--- src/rtl/mini_src_pkg.sv ---
// Shared constants for the Mini SRC control sequencer: opcodes, ALU codes,
// step encoding, instruction classes and the control-word layout.
package mini_src_pkg;

  localparam logic [4:0] OP_LD   = 5'b00000;
  localparam logic [4:0] OP_LDI  = 5'b00001;
  localparam logic [4:0] OP_ST   = 5'b00010;
  localparam logic [4:0] OP_ADD  = 5'b00011;
  localparam logic [4:0] OP_SUB  = 5'b00100;
  localparam logic [4:0] OP_AND  = 5'b00101;
  localparam logic [4:0] OP_OR   = 5'b00110;
  localparam logic [4:0] OP_ROR  = 5'b00111;
  localparam logic [4:0] OP_ROL  = 5'b01000;
  localparam logic [4:0] OP_SHR  = 5'b01001;
  localparam logic [4:0] OP_SHRA = 5'b01010;
  localparam logic [4:0] OP_SHL  = 5'b01011;
  localparam logic [4:0] OP_ADDI = 5'b01100;
  localparam logic [4:0] OP_ANDI = 5'b01101;
  localparam logic [4:0] OP_ORI  = 5'b01110;
  localparam logic [4:0] OP_DIV  = 5'b01111;
  localparam logic [4:0] OP_MUL  = 5'b10000;
  localparam logic [4:0] OP_NEG  = 5'b10001;
  localparam logic [4:0] OP_NOT  = 5'b10010;
  localparam logic [4:0] OP_BR   = 5'b10011;
  localparam logic [4:0] OP_JR   = 5'b10100;
  localparam logic [4:0] OP_IN   = 5'b10110;
  localparam logic [4:0] OP_OUT  = 5'b10111;
  localparam logic [4:0] OP_MFHI = 5'b11000;
  localparam logic [4:0] OP_MFLO = 5'b11001;
  localparam logic [4:0] OP_NOP  = 5'b11010;
  localparam logic [4:0] OP_HALT = 5'b11011;

  // Address and PC arithmetic reuse the add operation of the ALU.
  localparam logic [4:0] ALU_ADD = 5'b00011;

  typedef enum logic [3:0] {
    ST_RESET = 4'd0,
    ST_T0    = 4'd1,
    ST_T1    = 4'd2,
    ST_T2    = 4'd3,
    ST_T3    = 4'd4,
    ST_T4    = 4'd5,
    ST_T5    = 4'd6,
    ST_T6    = 4'd7,
    ST_T7    = 4'd8,
    ST_HALT  = 4'd9
  } state_e;

  localparam int NUM_CLS   = 15;
  localparam int CL_LOAD   = 0;
  localparam int CL_LOADI  = 1;
  localparam int CL_STORE  = 2;
  localparam int CL_RALU   = 3;
  localparam int CL_IALU   = 4;
  localparam int CL_UNARY  = 5;
  localparam int CL_MULDIV = 6;
  localparam int CL_BR     = 7;
  localparam int CL_JR     = 8;
  localparam int CL_IN     = 9;
  localparam int CL_OUT    = 10;
  localparam int CL_MFHI   = 11;
  localparam int CL_MFLO   = 12;
  localparam int CL_HALT   = 13;
  localparam int CL_NOP    = 14;

  typedef logic [NUM_CLS-1:0] iclass_t;

  typedef struct packed {
    logic [4:0] alu;
    logic pout, mdr_out, zlo_out, zhi_out, hi_out, lo_out, c_out, inport_out;
    logic p_en, mar_en, mdr_en, ir_en, y_en, z_en, hi_en, lo_en, outport_en;
    logic read, write;
    logic gra, grb, grc, r_in, r_out, ba_out, con_in;
    logic inc_pc, run;
  } ctrl_t;

  // Final execute step of each class; reaching it returns the sequencer to T0.
  function automatic state_e last_step(input iclass_t c);
    if (c[CL_LOAD] || c[CL_STORE])                    return ST_T7;
    else if (c[CL_MULDIV] || c[CL_BR])                return ST_T6;
    else if (c[CL_LOADI] || c[CL_RALU] || c[CL_IALU]) return ST_T5;
    else if (c[CL_UNARY])                             return ST_T4;
    else                                              return ST_T3;
  endfunction

endpackage

--- src/rtl/control_unit_if.sv ---
// Control bundle between the Mini SRC sequencer (master) and the DataPath (slave).
interface control_unit_if;
  logic [31:0] ir;
  logic        con_ff;
  logic [4:0]  alu_control;
  logic Pout, MDROut, ZLOout, ZHIout, HIout, LOout, Cout, InPortout;
  logic Pen, MARen, MDRen, IRen, Yen, Zen, HIen, LOen, OutPorten;
  logic Read, Write;
  logic Gra, Grb, Grc, Rin, Rout, BAout, ConIn;
  logic IncPC, Run;

  modport master (
    input  ir, con_ff,
    output alu_control,
    output Pout, MDROut, ZLOout, ZHIout, HIout, LOout, Cout, InPortout,
    output Pen, MARen, MDRen, IRen, Yen, Zen, HIen, LOen, OutPorten,
    output Read, Write,
    output Gra, Grb, Grc, Rin, Rout, BAout, ConIn,
    output IncPC, Run
  );

  modport slave (
    output ir, con_ff,
    input  alu_control,
    input  Pout, MDROut, ZLOout, ZHIout, HIout, LOout, Cout, InPortout,
    input  Pen, MARen, MDRen, IRen, Yen, Zen, HIen, LOen, OutPorten,
    input  Read, Write,
    input  Gra, Grb, Grc, Rin, Rout, BAout, ConIn,
    input  IncPC, Run
  );
endinterface

--- src/rtl/control_unit_opcode_decode.sv ---
// Maps the 5-bit opcode to a one-hot instruction-class vector;
// anything not recognised decodes as NOP.
module opcode_decode
  import mini_src_pkg::*;
(
  input  logic [4:0] opcode_i,
  output iclass_t    class_o
);

  always_comb begin
    class_o = '0;
    case (opcode_i)
      OP_LD:   class_o[CL_LOAD]  = 1'b1;
      OP_LDI:  class_o[CL_LOADI] = 1'b1;
      OP_ST:   class_o[CL_STORE] = 1'b1;
      OP_ADD, OP_SUB, OP_AND, OP_OR, OP_ROR, OP_ROL, OP_SHR, OP_SHRA, OP_SHL:
               class_o[CL_RALU]  = 1'b1;
      OP_ADDI, OP_ANDI, OP_ORI:
               class_o[CL_IALU]  = 1'b1;
      OP_NEG, OP_NOT:
               class_o[CL_UNARY] = 1'b1;
      OP_MUL, OP_DIV:
               class_o[CL_MULDIV] = 1'b1;
      OP_BR:   class_o[CL_BR]    = 1'b1;
      OP_JR:   class_o[CL_JR]    = 1'b1;
      OP_IN:   class_o[CL_IN]    = 1'b1;
      OP_OUT:  class_o[CL_OUT]   = 1'b1;
      OP_MFHI: class_o[CL_MFHI]  = 1'b1;
      OP_MFLO: class_o[CL_MFLO]  = 1'b1;
      OP_HALT: class_o[CL_HALT]  = 1'b1;
      default: class_o[CL_NOP]   = 1'b1;
    endcase
  end

endmodule

--- src/rtl/control_unit.sv ---
// Hardwired Moore sequencer for Mini SRC: fetch in T0-T2, class-specific execute
// in T3-T7, outputs decoded from the current step and the instruction register.
module control_unit
  import mini_src_pkg::*;
(
  input  logic           clk,
  input  logic           clr,
  control_unit_if.master bus
);

  state_e  state_q, state_d;
  iclass_t cls;
  ctrl_t   ctrl;
  logic [4:0] opcode;

  assign opcode = bus.ir[31:27];

  opcode_decode u_decode (
    .opcode_i (opcode),
    .class_o  (cls)
  );

  always_ff @(posedge clk or negedge clr) begin
    if (!clr) state_q <= ST_RESET;
    else      state_q <= state_d;
  end

  always_comb begin
    state_d = state_q;
    case (state_q)
      ST_RESET: state_d = ST_T0;
      ST_T0:    state_d = ST_T1;
      ST_T1:    state_d = ST_T2;
      ST_T2:    state_d = ST_T3;
      ST_T3, ST_T4, ST_T5, ST_T6, ST_T7: begin
        if (state_q == ST_T3 && cls[CL_HALT]) state_d = ST_HALT;
        else if (state_q == last_step(cls))   state_d = ST_T0;
        else                                  state_d = state_e'(state_q + 4'd1);
      end
      ST_HALT:  state_d = ST_HALT;
      default:  state_d = ST_RESET;
    endcase
  end

  always_comb begin
    ctrl     = '0;
    ctrl.run = (state_q >= ST_T0) && (state_q <= ST_T7);
    case (state_q)
      ST_T0: begin
        ctrl.pout = 1'b1; ctrl.mar_en = 1'b1; ctrl.inc_pc = 1'b1;
        ctrl.z_en = 1'b1; ctrl.alu = ALU_ADD;
      end
      ST_T1: begin
        ctrl.zlo_out = 1'b1; ctrl.p_en = 1'b1; ctrl.read = 1'b1; ctrl.mdr_en = 1'b1;
      end
      ST_T2: begin
        ctrl.mdr_out = 1'b1; ctrl.ir_en = 1'b1;
      end
      ST_T3: begin
        // Memory classes form the effective address from base register + constant.
        if (cls[CL_LOAD] || cls[CL_LOADI] || cls[CL_STORE]) begin
          ctrl.grb = 1'b1; ctrl.ba_out = 1'b1; ctrl.y_en = 1'b1;
        end
        if (cls[CL_RALU] || cls[CL_IALU]) begin
          ctrl.grb = 1'b1; ctrl.r_out = 1'b1; ctrl.y_en = 1'b1;
        end
        if (cls[CL_UNARY]) begin
          ctrl.grb = 1'b1; ctrl.r_out = 1'b1; ctrl.z_en = 1'b1; ctrl.alu = opcode;
        end
        if (cls[CL_MULDIV]) begin
          ctrl.gra = 1'b1; ctrl.r_out = 1'b1; ctrl.y_en = 1'b1;
        end
        if (cls[CL_BR]) begin
          ctrl.gra = 1'b1; ctrl.r_out = 1'b1; ctrl.con_in = 1'b1;
        end
        if (cls[CL_JR]) begin
          ctrl.gra = 1'b1; ctrl.r_out = 1'b1; ctrl.p_en = 1'b1;
        end
        if (cls[CL_IN]) begin
          ctrl.inport_out = 1'b1; ctrl.gra = 1'b1; ctrl.r_in = 1'b1;
        end
        if (cls[CL_OUT]) begin
          ctrl.gra = 1'b1; ctrl.r_out = 1'b1; ctrl.outport_en = 1'b1;
        end
        if (cls[CL_MFHI]) begin
          ctrl.hi_out = 1'b1; ctrl.gra = 1'b1; ctrl.r_in = 1'b1;
        end
        if (cls[CL_MFLO]) begin
          ctrl.lo_out = 1'b1; ctrl.gra = 1'b1; ctrl.r_in = 1'b1;
        end
      end
      ST_T4: begin
        if (cls[CL_LOAD] || cls[CL_LOADI] || cls[CL_STORE]) begin
          ctrl.c_out = 1'b1; ctrl.z_en = 1'b1; ctrl.alu = ALU_ADD;
        end
        if (cls[CL_RALU]) begin
          ctrl.grc = 1'b1; ctrl.r_out = 1'b1; ctrl.z_en = 1'b1; ctrl.alu = opcode;
        end
        if (cls[CL_IALU]) begin
          ctrl.c_out = 1'b1; ctrl.z_en = 1'b1; ctrl.alu = opcode;
        end
        if (cls[CL_UNARY]) begin
          ctrl.zlo_out = 1'b1; ctrl.gra = 1'b1; ctrl.r_in = 1'b1;
        end
        if (cls[CL_MULDIV]) begin
          ctrl.grb = 1'b1; ctrl.r_out = 1'b1; ctrl.z_en = 1'b1; ctrl.alu = opcode;
        end
        if (cls[CL_BR]) begin
          ctrl.pout = 1'b1; ctrl.y_en = 1'b1;
        end
      end
      ST_T5: begin
        if (cls[CL_LOAD] || cls[CL_STORE]) begin
          ctrl.zlo_out = 1'b1; ctrl.mar_en = 1'b1;
        end
        if (cls[CL_LOADI] || cls[CL_RALU] || cls[CL_IALU]) begin
          ctrl.zlo_out = 1'b1; ctrl.gra = 1'b1; ctrl.r_in = 1'b1;
        end
        if (cls[CL_MULDIV]) begin
          ctrl.zlo_out = 1'b1; ctrl.lo_en = 1'b1;
        end
        if (cls[CL_BR]) begin
          ctrl.c_out = 1'b1; ctrl.z_en = 1'b1; ctrl.alu = ALU_ADD;
        end
      end
      ST_T6: begin
        if (cls[CL_LOAD]) begin
          ctrl.read = 1'b1; ctrl.mdr_en = 1'b1;
        end
        // Store loads MDR from the register bus, so Read must stay low here.
        if (cls[CL_STORE]) begin
          ctrl.gra = 1'b1; ctrl.r_out = 1'b1; ctrl.mdr_en = 1'b1;
        end
        if (cls[CL_MULDIV]) begin
          ctrl.zhi_out = 1'b1; ctrl.hi_en = 1'b1;
        end
        if (cls[CL_BR] && bus.con_ff) begin
          ctrl.zlo_out = 1'b1; ctrl.p_en = 1'b1;
        end
      end
      ST_T7: begin
        if (cls[CL_LOAD]) begin
          ctrl.mdr_out = 1'b1; ctrl.gra = 1'b1; ctrl.r_in = 1'b1;
        end
        if (cls[CL_STORE]) ctrl.write = 1'b1;
      end
      default: ;
    endcase
  end

  assign bus.alu_control = ctrl.alu;
  assign bus.Pout        = ctrl.pout;
  assign bus.MDROut      = ctrl.mdr_out;
  assign bus.ZLOout      = ctrl.zlo_out;
  assign bus.ZHIout      = ctrl.zhi_out;
  assign bus.HIout       = ctrl.hi_out;
  assign bus.LOout       = ctrl.lo_out;
  assign bus.Cout        = ctrl.c_out;
  assign bus.InPortout   = ctrl.inport_out;
  assign bus.Pen         = ctrl.p_en;
  assign bus.MARen       = ctrl.mar_en;
  assign bus.MDRen       = ctrl.mdr_en;
  assign bus.IRen        = ctrl.ir_en;
  assign bus.Yen         = ctrl.y_en;
  assign bus.Zen         = ctrl.z_en;
  assign bus.HIen        = ctrl.hi_en;
  assign bus.LOen        = ctrl.lo_en;
  assign bus.OutPorten   = ctrl.outport_en;
  assign bus.Read        = ctrl.read;
  assign bus.Write       = ctrl.write;
  assign bus.Gra         = ctrl.gra;
  assign bus.Grb         = ctrl.grb;
  assign bus.Grc         = ctrl.grc;
  assign bus.Rin         = ctrl.r_in;
  assign bus.Rout        = ctrl.r_out;
  assign bus.BAout       = ctrl.ba_out;
  assign bus.ConIn       = ctrl.con_in;
  assign bus.IncPC       = ctrl.inc_pc;
  assign bus.Run         = ctrl.run;

`ifndef SYNTHESIS
  logic [9:0] bus_drv;
  assign bus_drv = {ctrl.pout, ctrl.mdr_out, ctrl.zlo_out, ctrl.zhi_out, ctrl.hi_out,
                    ctrl.lo_out, ctrl.c_out, ctrl.inport_out, ctrl.r_out, ctrl.ba_out};

  a_single_bus_driver: assert property (@(posedge clk) disable iff (!clr) $onehot0(bus_drv));
  a_no_read_write:     assert property (@(posedge clk) disable iff (!clr) !(ctrl.read && ctrl.write));
`endif

endmodule

--- src/flat_wrapper.sv ---
// flat-port wrapper written by rule: the top's interface ports become plain ports
module control_unit_flat import mini_src_pkg::*;
  (clk, clr, bus_ir, bus_con_ff, bus_alu_control, bus_Pout, bus_MDROut, bus_ZLOout, bus_ZHIout, bus_HIout, bus_LOout, bus_Cout, bus_InPortout, bus_Pen, bus_MARen, bus_MDRen, bus_IRen, bus_Yen, bus_Zen, bus_HIen, bus_LOen, bus_OutPorten, bus_Read, bus_Write, bus_Gra, bus_Grb, bus_Grc, bus_Rin, bus_Rout, bus_BAout, bus_ConIn, bus_IncPC, bus_Run);
  control_unit_if bus_i ();
  input  logic clk;
  input  logic clr;
  input wire logic [$bits(bus_i.ir)-1:0] bus_ir;
  input wire logic [$bits(bus_i.con_ff)-1:0] bus_con_ff;
  output wire logic [$bits(bus_i.alu_control)-1:0] bus_alu_control;
  output wire logic [$bits(bus_i.Pout)-1:0] bus_Pout;
  output wire logic [$bits(bus_i.MDROut)-1:0] bus_MDROut;
  output wire logic [$bits(bus_i.ZLOout)-1:0] bus_ZLOout;
  output wire logic [$bits(bus_i.ZHIout)-1:0] bus_ZHIout;
  output wire logic [$bits(bus_i.HIout)-1:0] bus_HIout;
  output wire logic [$bits(bus_i.LOout)-1:0] bus_LOout;
  output wire logic [$bits(bus_i.Cout)-1:0] bus_Cout;
  output wire logic [$bits(bus_i.InPortout)-1:0] bus_InPortout;
  output wire logic [$bits(bus_i.Pen)-1:0] bus_Pen;
  output wire logic [$bits(bus_i.MARen)-1:0] bus_MARen;
  output wire logic [$bits(bus_i.MDRen)-1:0] bus_MDRen;
  output wire logic [$bits(bus_i.IRen)-1:0] bus_IRen;
  output wire logic [$bits(bus_i.Yen)-1:0] bus_Yen;
  output wire logic [$bits(bus_i.Zen)-1:0] bus_Zen;
  output wire logic [$bits(bus_i.HIen)-1:0] bus_HIen;
  output wire logic [$bits(bus_i.LOen)-1:0] bus_LOen;
  output wire logic [$bits(bus_i.OutPorten)-1:0] bus_OutPorten;
  output wire logic [$bits(bus_i.Read)-1:0] bus_Read;
  output wire logic [$bits(bus_i.Write)-1:0] bus_Write;
  output wire logic [$bits(bus_i.Gra)-1:0] bus_Gra;
  output wire logic [$bits(bus_i.Grb)-1:0] bus_Grb;
  output wire logic [$bits(bus_i.Grc)-1:0] bus_Grc;
  output wire logic [$bits(bus_i.Rin)-1:0] bus_Rin;
  output wire logic [$bits(bus_i.Rout)-1:0] bus_Rout;
  output wire logic [$bits(bus_i.BAout)-1:0] bus_BAout;
  output wire logic [$bits(bus_i.ConIn)-1:0] bus_ConIn;
  output wire logic [$bits(bus_i.IncPC)-1:0] bus_IncPC;
  output wire logic [$bits(bus_i.Run)-1:0] bus_Run;
  assign bus_i.ir = bus_ir;
  assign bus_i.con_ff = bus_con_ff;
  assign bus_alu_control = bus_i.alu_control;
  assign bus_Pout = bus_i.Pout;
  assign bus_MDROut = bus_i.MDROut;
  assign bus_ZLOout = bus_i.ZLOout;
  assign bus_ZHIout = bus_i.ZHIout;
  assign bus_HIout = bus_i.HIout;
  assign bus_LOout = bus_i.LOout;
  assign bus_Cout = bus_i.Cout;
  assign bus_InPortout = bus_i.InPortout;
  assign bus_Pen = bus_i.Pen;
  assign bus_MARen = bus_i.MARen;
  assign bus_MDRen = bus_i.MDRen;
  assign bus_IRen = bus_i.IRen;
  assign bus_Yen = bus_i.Yen;
  assign bus_Zen = bus_i.Zen;
  assign bus_HIen = bus_i.HIen;
  assign bus_LOen = bus_i.LOen;
  assign bus_OutPorten = bus_i.OutPorten;
  assign bus_Read = bus_i.Read;
  assign bus_Write = bus_i.Write;
  assign bus_Gra = bus_i.Gra;
  assign bus_Grb = bus_i.Grb;
  assign bus_Grc = bus_i.Grc;
  assign bus_Rin = bus_i.Rin;
  assign bus_Rout = bus_i.Rout;
  assign bus_BAout = bus_i.BAout;
  assign bus_ConIn = bus_i.ConIn;
  assign bus_IncPC = bus_i.IncPC;
  assign bus_Run = bus_i.Run;
  control_unit u_core (.clk(clk), .clr(clr), .bus(bus_i));
endmodule
--- config.mk ---
export PLATFORM = ihp-sg13g2
export DESIGN_NAME = control_unit_flat
export DESIGN_NICKNAME = d
export VERILOG_FILES = /design/src/rtl/mini_src_pkg.sv /design/src/rtl/control_unit_if.sv /design/src/rtl/control_unit_opcode_decode.sv /design/src/rtl/control_unit.sv /design/src/flat_wrapper.sv
export SDC_FILE = /design/constraint.sdc
export NUM_CORES = 1
export LEC_CHECK = 0
export CELL_PAD_IN_SITES_DETAIL_PLACEMENT = 0
export CELL_PAD_IN_SITES_GLOBAL_PLACEMENT = 1
export CORE_MARGIN = 20
export CORE_UTILIZATION = 45
export DETAILED_ROUTE_END_ITERATION = 8
export DONT_BUFFER_PORTS = 1
export PLACE_DENSITY = 0.87
export SKIP_CTS_REPAIR_TIMING = 1
export SYNTH_ARGS = -nofsm -noshare
export SYNTH_HDL_FRONTEND = slang
export SYNTH_SLANG_ARGS = --single-unit
--- constraint.sdc ---
create_clock -name clk -period 1.1 [get_ports clk]
set_clock_uncertainty 0.1 [all_clocks]
set_input_delay 0.11 -clock clk [delete_from_list [all_inputs] [get_ports clk]]
set_output_delay 0.11 -clock clk [all_outputs]
set_load 0.02 [all_outputs]
# Word level (Yosys, flattened, before mapping)
# Cells that the tools add are included.
# W data, S select, Z words.
dict set report totals {
  regBits 4
  latchBits 0
  mem_bits_rw 0
  mem_bits_ro 0
  in_bits 35
  out_inout_bits 33
  wordCells 150
  n_memories 0
}
dict set report op_classes {
  addsub 1
  n_mul 0
  div 0
  order_cmp 2
  n_eq_ne 35
  shift 0
  mux 94
  bitwise 0
  reduce_logical 17
}
# operator n
set ops {}
lappend ops {{$mux W1} 63}
lappend ops {{$eq A5 B5 Y1 const B} 10}
lappend ops {{$eq A5 B4 Y1 const B} 8}
lappend ops {{$mux W4} 7}
lappend ops {{$pmux W4 S6} 1}
lappend ops {{$eq A5 B3 Y1 const B} 4}
lappend ops {{$mux W5} 4}
lappend ops {{$pmux W5 S4} 1}
lappend ops {{$eq A4 B3 Y1 const B} 4}
lappend ops {{$pmux W1 S2} 8}
lappend ops {{$pmux W1 S4} 3}
lappend ops {{$eq A5 B2 Y1 const B} 2}
lappend ops {{$reduce_or A9 Y1} 1}
lappend ops {{$eq A4 B2 Y1 const B} 2}
lappend ops {{$eq A4 B4 Y1 const B} 2}
lappend ops {{$mux W2} 4}
lappend ops {{$logic_or A1 B1 Y1} 7}
lappend ops {{$pmux W1 S3} 2}
lappend ops {{$eq A5 B1 Y1 const B} 1}
lappend ops {{$logic_not A5 Y1} 1}
lappend ops {{$pmux W1 S5} 1}
lappend ops {{$reduce_or A5 Y1} 1}
lappend ops {{$add A4 B1 Y4 const B} 1}
lappend ops {{$eq A4 B1 Y1 const B} 1}
lappend ops {{7 further kinds} 10}

# Logic depth before layout (Yosys ltp)
# Gate-level depths: netlist of the first run.
dict set report logic_depth {
  depth_word 14
  depth_mapped 7
  ltp_nobuf 5
}

# Hierarchy
# A second synthesis of the first run with hierarchy kept.
dict set report hier_totals {
  hier_cells 162
  area_unflattened_um2 1658.2
}
# module n_inst cells_per_inst area_each_um2 seq_area_each_um2
set modules_own_cells {}
lappend modules_own_cells {control_unit 1 128 1340.7 196.0}
lappend modules_own_cells {opcode_decode 1 34 317.5 0.0}

# Worst setup path before layout of the first run
# OpenSTA, ideal clock, no wires.
dict set report synth_path {
  kind {register to output}
  from {register u_core.state_q[2]}
  to {output port bus_Cout}
  arrival_time_ns 0.961
  required_ns 0.890
  slack_ns -0.071
  path_stages_with_launch 8
  n_path_buf 2
  path_cell_list {dfrbpq_1 > buf_8 > and2_2 > buf_8 > nand2_2 > nor2_2 > a21oi_1 > o21ai_1}
}
dict set report synth_via {
  elab_chain_len 2
}
# item line_no
set synth_lines {}
lappend synth_lines {{start: declaration} control_unit.sv:11} ;# state_e state_q, state_d;
lappend synth_lines {{start signal: assignment} control_unit.sv:25} ;# else state_q <= state_d;
lappend synth_lines {{$eq A4 B3 Y1} control_unit.sv:48} ;# case (state_q)
lappend synth_lines {{$pmux W1 S2 (*)} control_unit.sv:48}
lappend synth_lines {{end: declaration} flat_wrapper.sv:16} ;# output wire logic [$bits(bus_i.Cout)-1:0] bus_Cout;
# Mark *: on every way between the ends. The rest lies on a longest branch, timed or not.

# Worst setup path in the final report of the first run
dict set report layout_path {
  from {register u_core.state_q[1]}
  to {output port bus_Cout}
}
# The elaborated chain is that of the path after synthesis.

==> results of run 1 <==
synth_stat cells (all sizes together):
cell type / instances / area share
or4: 1 / 0.0069
a21oi: 6 / 0.026
nor3: 9 / 0.039
mux2: 3 / 0.028
nor2b: 7 / 0.032
nand2: 22 / 0.080
and4: 2 / 0.014
o21ai: 27 / 0.12
or3: 2 / 0.013
buf: 19 / 0.14
inv: 6 / 0.016
nand2b: 6 / 0.026
a21o: 3 / 0.018
nand4: 9 / 0.047
nand3: 7 / 0.030
dfrbpq: 4 / 0.094
and2: 8 / 0.036
nor2: 28 / 0.10
a221oi: 4 / 0.028
xnor2: 3 / 0.021
nor4: 3 / 0.021
a22oi: 2 / 0.010
nand3b: 4 / 0.024
or2: 6 / 0.029
kinds of logic after synthesis:
| kind of cell | Yosys count | synth area share |
|---|---|---|
| simple gates | 114 | 0.499 |
| buf+inv | 25 | 0.159 |
| xor+xnor | 3 | 0.0208 |
| mux | 3 | 0.0277 |
| flops | 4 | 0.0936 |
| compound gates | 42 | 0.199 |
worst max-delay path, stage by stage, from the launching register on:
cell and delay (ns):
dfrbpq_2 0.22, nor2_2 0.10, nand2_2 0.14, nor2_2 0.16, nand4_1 0.16, o21ai_1 0.07
buf_2 0.13
how the worst max path moves through the flow:
stage | startpoint | slack (ns) | endpoint | cells past startpoint
2_1_floorplan | u_core.state_q[2] | -0.07 | bus_Cout | 7
3_3_place_gp | u_core.state_q[2] | -0.05 | bus_Cout | 6
3_5_place_dp | u_core.state_q[1] | -0.09 | bus_Cout | 6
4_1_cts | u_core.state_q[1] | -0.24 | bus_Cout | 6
5_1_grt | u_core.state_q[0] | -0.32 | bus_Cout | 6
6_report | u_core.state_q[1] | -0.23 | bus_Cout | 6
cells in the final DEF, fill, tap and decap left out, types with 2 or more instances in the layout:
| master | netlist | routed |
|---|---|---|
| buf_8 | 8 | 2 |
| nor2_1 | 25 | 21 |
| mux2_2 | 2 | 2 |
| and2_2 | 1 | 6 |
| nand2_1 | 20 | 15 |
| nor2_2 | 3 | 7 |
| dfrbpq_2 | 0 | 4 |
| nand3_1 | 7 | 7 |
| nand2_2 | 2 | 7 |
| nor3_2 | 0 | 3 |
| o21ai_1 | 27 | 27 |
| nand3b_1 | 4 | 4 |
| buf_1 | 5 | 42 |
| nor2b_2 | 1 | 3 |
| buf_4 | 4 | 3 |
| a22oi_1 | 2 | 2 |
| a21o_1 | 3 | 3 |
| nand4_1 | 9 | 9 |
| a21oi_1 | 6 | 5 |
| or2_1 | 3 | 3 |
| xnor2_1 | 3 | 3 |
| inv_1 | 6 | 5 |
| or2_2 | 3 | 3 |
| nand2b_1 | 6 | 5 |
| nor3_1 | 9 | 6 |
| a221oi_1 | 4 | 4 |
| buf_2 | 2 | 29 |
| and2_1 | 7 | 2 |
| nor4_2 | 1 | 3 |
| nor2b_1 | 6 | 4 |
power by group through the flow:
stage               clock network [mW]  registers [mW]  logic [mW]
floorplan                            0           0.334        1.10
finish                          0.0888           0.387        1.78
detailed placement                   0           0.369        1.46
CTS                             0.0871           0.368        1.47
global placement                     0           0.370        1.43
global route                    0.0971           0.394        1.91
per-layer routing:
| layer | vias to the layer above | GRT usage | wire length, um |
|---|---|---|---|
| Metal5 | - | 0 | 0 |
| Metal4 | 0 | 0.00526 | 733 |
| Metal3 | 145 | 0.0918 | 2600 |
| Metal2 | 771 | 0.178 | 3040 |
| Metal1 | 782 | - | - |
cell type report:
class / count / area, um^2 / area share
Inverter: 6 / 34.5 / 0.0134
Sequential cell: 4 / 203 / 0.0787
Clock buffer: 3 / 27.2 / 0.0105
Timing Repair Buffer: 74 / 648 / 0.251
Multi-Input combinational cell: 162 / 1670 / 0.647
through the flow:
step | utilization | hold slack [ns] | TNS (ns)
after CTS | 0.528 | -0.0252 | -4.43
after global routing | 0.594 | 0.181 | -5.77
after global placement | 0.522 | 0.109 | -0.271
after floorplan | - | 0.107 | -0.0722
final | 0.594 | 0.155 | -3.74
after detailed placement | 0.522 | 0.108 | -0.568
==> impl_metrics.py, run 1 <==
metrics = {
    "outcome": {
        "status": "finished, violations left",
        "violations": "setup timing",
    },
    "synth": {
        "synth_cell_types": 35,
        "syn_area_um2": 2090,
        "synthCells": 191,
        "ys_ff_latch": 4,
        "ys_seq_area_frac": 0.0936,
        "syn_area_per_cell_um2": 11.0,
        "yosysWarnings": 1,
        "syn_nets": 226,
    },
    "timing": {
        "finalHoldViolCount": 0,
        "rsz0062_at_grt": "true",
        "slew_viol_final": 0,
        "setup_viol": 30,
        "relSlewSlack": 0.881,
        "period_needed_ns": 1.33,
        "drv_fanout": 0,
        "worst_slew_pin_slew_ns": 0.299,
        "fin_ws_ns": -0.229,
        "post-route-period-util": 1.21,
        "fmax_mhz": 752,
    },
    "layout": {
        "drive_gt1_frac": 0.309,
        "fin_nets": 286,
        "areaGrowthSynthToFinish_pct": 23.3,
        "largest_register_ffs": 4,
        "diodes": 0,
        "regMostFlops": "u_core.state_q",
        "stdcell_count": 249,
        "fill_cells": 248,
        "final_area_um2": 2580,
        "top_regs": "u_core.state_q (4)",
    },
    "routing": {
        "vias": 1698,
        "dr.pass1.iters": 7,
        "drc": 0,
        "wl_per_cell_um": 25.6,
        "ant_nets": 0,
        "finalWirelength_um": 6380,
        "drt_iter0_drc": 145,
        "viasPerCell": 6.82,
    },
    "place": {
        "gp_routability_congestion": 0.518,
        "dp_hpwl_um": 4570,
        "pre_cts_slack_ns": -0.0907,
        "place_area_um2": 2270,
        "port_buffers": 0,
        "place_inst": 228,
    },
    "worst_setup_path": {
        "worstSetupStartpointType": "flip-flop",
        "crit_type": "flip-flop to primary output",
        "worstReg2RegEnd": "u_core.state_q[1]",
        "worstPathMaxFanout": 7,
        "r2r_slack_ns": -0.03,
        "crit_arrival_ns": 1.12,
        "worst_setup_path_end_kind": "primary output",
        "reg2reg_depth": 7,
        "rr_startpoint": "u_core.state_q[3]",
        "crit_required_ns": 0.89,
    },
    "floorplanning": {
        "io_pins": 68,
        "dieWidth_um": 108,
        "n_tap_cell": 0,
        "row_count": 17,
        "die_h_um": 108,
        "core_area_um2": 4350,
        "fp.dieArea_um2": 11700,
        "start_util": 0.481,
    },
    "clock_network": {
        "clk_latency_ns": 0.13,
        "ctsRootBufferMaster": "buf_2",
        "cts_tree": "built",
        "cts.clk_slew.worst_paths_ns": 0.03,
        "cts_max_path_buffers": 2,
        "htree_levels": 1,
        "cts_buffers": 3,
        "clock_sinks": 4,
    },
    "global_routing": {
        "grt_pass1_wl_um": 9170,
        "antenna_found_initial": 0,
        "grt_pass1_vias": 1444,
        "overflow": 0,
        "grt_usage": 0.0657,
        "grt_max_degree": 26,
    },
    "power_and_ir_drop": {
        "power_per_cell_area_nw_per_um2": 872,
        "pwr-share-clk": 0.039,
        "seqPwrFrac": 0.172,
        "switching_power_mw": 1.10,
        "power_mw": 2.25,
        "swShare": 0.489,
        "ir_drop_v": 0.00465,
        "p_leak_nw": 125,
        "power_frac_comb": 0.789,
        "p_int_mw": 1.15,
    },
    "min_path": {
        "hold_start": "bus_ir[31]",
        "min_to": "u_core.state_q[3]",
        "min_path_type": "input port to flip-flop",
        "min_path_cells": 4,
    },
    "run": {
        "max_cap_violations": 0,
    },
}
No activity file was read; power rests on OpenSTA's default activity.
==> run 2, diff against run 1 <==
--- a/config.mk
+++ b/config.mk
@@ -11,7 +11,7 @@
 export CORE_UTILIZATION = 45
 export DETAILED_ROUTE_END_ITERATION = 8
 export DONT_BUFFER_PORTS = 1
-export PLACE_DENSITY = 0.87
+export PLACE_DENSITY = 0.91
 export SKIP_CTS_REPAIR_TIMING = 1
 export SYNTH_ARGS = -nofsm -noshare
 export SYNTH_HDL_FRONTEND = slang
==> impl_metrics.py, run 2 (synthesis results as in run 1) <==
metrics = {
    "layout": {
        "fill_cells": 261,
        "final_area_um2": 2560,
        "final_cell_mix": "buf_1 (38), buf_2 (28), o21ai_1 (27)",
        "regArea_um2": 203,
        "postLayoutCoreUtil": 0.588,
        "multi_input_area_um2": 1690,
        "regMostFlops": "u_core.state_q",
        "diodes": 0,
        "fin_nets": 280,
        "top_regs": "u_core.state_q (4)",
        "drive_gt1_frac": 0.325,
        "final_common_cell": "buf_1",
        "areaGrowthSynthToFinish_pct": 22.1,
        "largest_register_ffs": 4,
    },
    "routing": {
        "wl_per_cell_um": 24.7,
        "drt-metal2-wl_um": 3020,
        "ant_nets": 0,
        "drt_iter0_drc": 165,
        "metal3_length_um": 2490,
        "dr.pass1.iters": 4,
        "vias": 1605,
        "topRoutingLayerUsed": "Metal4",
        "wl_metal4_um": 499,
        "finalWirelength_um": 6010,
        "drc": 0,
        "viasPerCell": 6.60,
    },
    "timing": {
        "post-route-period-util": 1.17,
        "fmax_mhz": 775,
        "slew_viol_final": 0,
        "period_needed_ns": 1.29,
        "worst_slew_pin_slew_ns": 0.277,
        "finalHoldViolCount": 0,
        "fin_ws_ns": -0.190,
        "hold_slack_ns": 0.127,
        "relSlewSlack": 0.889,
        "setup_viol": 28,
        "drv_fanout": 0,
        "rsz0062_at_grt": "true",
    },
    "clock_network": {
        "ctsRootBufferMaster": "buf_2",
        "htree_levels": 1,
        "clk_latency_ns": 0.14,
        "cts_tree": "built",
        "cts_max_path_buffers": 2,
        "cts.clk_slew.worst_paths_ns": 0.04,
        "cts_buffers": 3,
        "clock_sinks": 4,
    },
    "worst_setup_path": {
        "r2r_slack_ns": -0.01,
        "crit_arrival_ns": 1.08,
        "rr_startpoint": "u_core.state_q[2]",
        "worstSetupStartpointType": "flip-flop",
        "reg2reg_depth": 7,
        "crit_type": "flip-flop to primary output",
        "worst_setup_path_end_kind": "primary output",
        "worstPathMaxFanout": 5,
        "worstReg2RegEnd": "u_core.state_q[3]",
        "crit_required_ns": 0.89,
    },
    "min_path": {
        "min_path_type": "input port to flip-flop",
        "min_path_cells": 4,
        "min_to": "u_core.state_q[3]",
        "hold_start": "bus_ir[31]",
    },
    "global_routing": {
        "grt_pass1_vias": 1386,
        "overflow": 0,
        "antenna_found_initial": 0,
        "grt_max_degree": 26,
        "grt_pass1_wl_um": 8650,
        "grt_usage": 0.0627,
    },
    "place": {
        "place_area_um2": 2290,
        "gp_routability_congestion": 0.552,
        "port_buffers": 0,
        "dp_hpwl_um": 4420,
        "pre_cts_slack_ns": -0.0303,
    },
    "power_and_ir_drop": {
        "ir_drop_v": 0.00789,
        "p_leak_nw": 124,
        "power_mw": 2.21,
        "power_per_cell_area_nw_per_um2": 864,
    },
    "floorplanning": {
        "die_h_um": 108,
        "io_pins": 68,
        "start_util": 0.481,
        "core_area_um2": 4350,
        "row_count": 17,
        "fp.dieArea_um2": 11700,
        "dieWidth_um": 108,
        "n_tap_cell": 0,
    },
    "outcome": {
        "violations": "setup timing",
        "status": "finished, violations left",
    },
    "run": {
        "max_cap_violations": 0,
    },
}
run 2: stage by stage:
stage	instances	TNS, ns
global route	243	-4.83
detailed placement	231	-0.221
global placement	231	-0.147
finish	243	-2.84
CTS	234	-4.00
floorplan	191	-0.0722
run 2: how the worst max path moves through the flow:
| stage | start | end | cells after the start |
|---|---|---|---|
| floorplan | u_core.state_q[2] | bus_Cout | 7 |
| global placement | u_core.state_q[2] | bus_BAout | 5 |
| detailed placement | u_core.state_q[1] | bus_Yen | 7 |
| CTS | u_core.state_q[2] | bus_alu_control[4] | 5 |
| global route | u_core.state_q[2] | bus_Pen | 7 |
| finish | u_core.state_q[2] | bus_alu_control[4] | 6 |
run 2: layout make-up:
type | instances | area share
timing repair buffer | 68 | 0.233
inverter | 6 | 0.0149
sequential | 4 | 0.0795
multi-input combinational | 162 | 0.662
clock buffer | 3 | 0.0106
run 2: per-layer routing:
layer | track usage | vias to the layer above
Metal5 | 0 | -
Metal2 | 0.171 | 750
Metal3 | 0.0894 | 88
Metal1 | - | 767
Metal4 | 0.00162 | 0
run 2: critical path, stage by stage (launching register included):
cell,delay [ns]
dfrbpq_2,0.21
nor2b_2,0.15
buf_2,0.11
nand2_2,0.08
mux2_2,0.16
o21ai_1,0.08
and2_2,0.15
run 2: where the power goes:
group          internal [mW]  switching (mW)
sequential             0.320          0.0613
clock                 0.0533          0.0396
combinational          0.748           0.987
==> run 3, diff against run 2 <==
--- a/config.mk
+++ b/config.mk
@@ -8,11 +8,12 @@
 export CELL_PAD_IN_SITES_DETAIL_PLACEMENT = 0
 export CELL_PAD_IN_SITES_GLOBAL_PLACEMENT = 1
 export CORE_MARGIN = 20
-export CORE_UTILIZATION = 45
+export CORE_UTILIZATION = 43
 export DETAILED_ROUTE_END_ITERATION = 8
 export DONT_BUFFER_PORTS = 1
-export PLACE_DENSITY = 0.91
+export PLACE_DENSITY = 0.9
 export SKIP_CTS_REPAIR_TIMING = 1
 export SYNTH_ARGS = -nofsm -noshare
 export SYNTH_HDL_FRONTEND = slang
+export SYNTH_HIERARCHICAL = 1
 export SYNTH_SLANG_ARGS = --single-unit
==> impl_metrics.py, run 3 <==
metrics = {
    "synth": {
        "syn_area_um2": 1620,
        "syn_nets": 193,
        "syn_area_per_cell_um2": 10.2,
        "yosysWarnings": 5,
        "synthCells": 158,
    },
    "timing": {
        "setup_viol": 34,
        "fmax_mhz": 722,
        "post-route-period-util": 1.26,
        "slew_viol_final": 0,
        "drv_fanout": 0,
        "relSlewSlack": 0.918,
        "period_needed_ns": 1.38,
        "rsz0062_at_grt": "true",
        "worst_slew_pin_slew_ns": 0.205,
        "fin_ws_ns": -0.284,
        "hold_slack_ns": 0.216,
        "finalHoldViolCount": 0,
    },
    "routing": {
        "drc": 0,
        "vias": 1699,
        "wl_per_cell_um": 28.2,
        "dr.pass1.iters": 4,
        "drt_iter0_drc": 238,
        "metal3_length_um": 2500,
        "wl_metal4_um": 1310,
        "viasPerCell": 6.85,
        "finalWirelength_um": 6990,
        "drt-metal2-wl_um": 3150,
        "ant_nets": 0,
    },
    "power_and_ir_drop": {
        "pwr-share-clk": 0.044,
        "power_frac_comb": 0.779,
        "power_per_cell_area_nw_per_um2": 829,
        "ir_drop_v": 0.00957,
        "swShare": 0.496,
        "p_int_mw": 1.08,
        "seqPwrFrac": 0.177,
        "power_mw": 2.14,
        "p_leak_nw": 80.1,
        "switching_power_mw": 1.06,
    },
    "place": {
        "pre_cts_slack_ns": -0.265,
        "dp_hpwl_um": 4830,
        "place_area_um2": 2120,
        "place_inst": 222,
        "gp_routability_congestion": 0.532,
        "port_buffers": 0,
    },
    "clock_network": {
        "cts_tree": "built",
        "clock_sinks": 4,
        "cts.clk_slew.worst_paths_ns": 0.03,
        "htree_levels": 1,
        "clk_latency_ns": 0.14,
        "cts_max_path_buffers": 2,
        "ctsRootBufferMaster": "buf_2",
        "cts_buffers": 3,
    },
    "outcome": {
        "violations": "setup timing",
        "status": "finished, violations left",
    },
    "worst_setup_path": {
        "worst_setup_path_end_kind": "primary output",
        "path_common_cell": "buf_1",
        "crit_arrival_ns": 1.17,
        "r2r_slack_ns": -0.24,
        "crit_type": "flip-flop to primary output",
        "crit_required_ns": 0.89,
        "worstSetupStartpointType": "flip-flop",
        "worstPathMaxFanout": 5,
        "cp_slowest_cell": "dfrbpq_2",
        "crit_path_cell_trace": "buf_1 > nand2b_1 > nor2_2 > buf_1 > a22oi_1 > o21ai_1 > buf_2",
        "reg2reg_depth": 7,
        "cpPeakStageDelay_ns": 0.22,
    },
    "floorplanning": {
        "die_h_um": 101,
        "dieWidth_um": 101,
        "core_area_um2": 3460,
        "start_util": 0.468,
        "fp.dieArea_um2": 10300,
        "io_pins": 68,
        "n_tap_cell": 0,
        "row_count": 15,
    },
    "min_path": {
        "min_path_type": "input port to primary output",
        "min_path_cells": 1,
    },
    "layout": {
        "largest_register_ffs": 4,
        "final_area_um2": 2590,
        "fin_nets": 285,
        "top_regs": "u_core/state_q (4)",
        "final_common_cell": "buf_1",
        "diodes": 0,
        "drive_gt1_frac": 0.403,
        "stdcell_count": 248,
        "final_cell_mix": "buf_1 (55), buf_2 (36), and2_2 (13)",
        "areaGrowthSynthToFinish_pct": 59.8,
        "regMostFlops": "u_core/state_q",
    },
    "global_routing": {
        "antenna_found_initial": 0,
        "grt_max_degree": 10,
        "grt_usage": 0.0743,
        "grt_pass1_vias": 1278,
        "grt_pass1_wl_um": 8570,
        "overflow": 0,
    },
    "run": {
        "max_cap_violations": 0,
    },
}
## run 3: worst paths after layout
check / start / end
max: u_core/state_q[2] / bus_alu_control[1]
min: bus_ir[29] / bus_alu_control[2]
max reg2reg: u_core/state_q[2] / u_core/state_q[0]
min reg2reg: u_core/state_q[1] / u_core/state_q[1]
max in group asynchronous: clr / u_core/state_q[1]
min in group asynchronous: clr / u_core/state_q[0]
## run 3: power groups by stage
| stage | clock, mW | combinational (mW) | sequential, mW |
|---|---|---|---|
| CTS | 0.0953 | 1.30 | 0.355 |
| global placement | 0 | 1.24 | 0.356 |
| floorplan | 0 | 0.863 | 0.335 |
| detailed placement | 0 | 1.30 | 0.357 |
| global route | 0.102 | 1.78 | 0.386 |
| finish | 0.0939 | 1.67 | 0.380 |
## run 3: cell type report
class / instances / area [um^2]
repair buffers: 93 / 809
fillers: 149 / 871
clock buffers: 3 / 27.2
inverters: 7 / 54.4
flip-flops and latches: 4 / 201
multi-input cells: 141 / 1490
## run 3: metal layers
layer	track usage	vias to the layer above	part of all wire
Metal5	0	-	0.0040
Metal4	0.00141	5	0.19
Metal3	0.0947	225	0.36
Metal2	0.219	746	0.45
Metal1	-	723	-
## run 3: critical path: cells and delay by family (launching register included)
family / cells / cell delay [ns]
DFF: 1 / 0.22
AOI/OAI and AO/OA: 2 / 0.22
buffers and inverters: 3 / 0.35
and+or+nand+nor: 2 / 0.26
## run 3: stage by stage
stage | util | TNS (ns)
2_1_floorplan | - | -1.12
3_3_place_gp | 0.614 | -2.45
3_5_place_dp | 0.614 | -3.85
4_1_cts | 0.622 | -6.08
5_1_grt | 0.748 | -7.41
6_report | 0.748 | -5.67
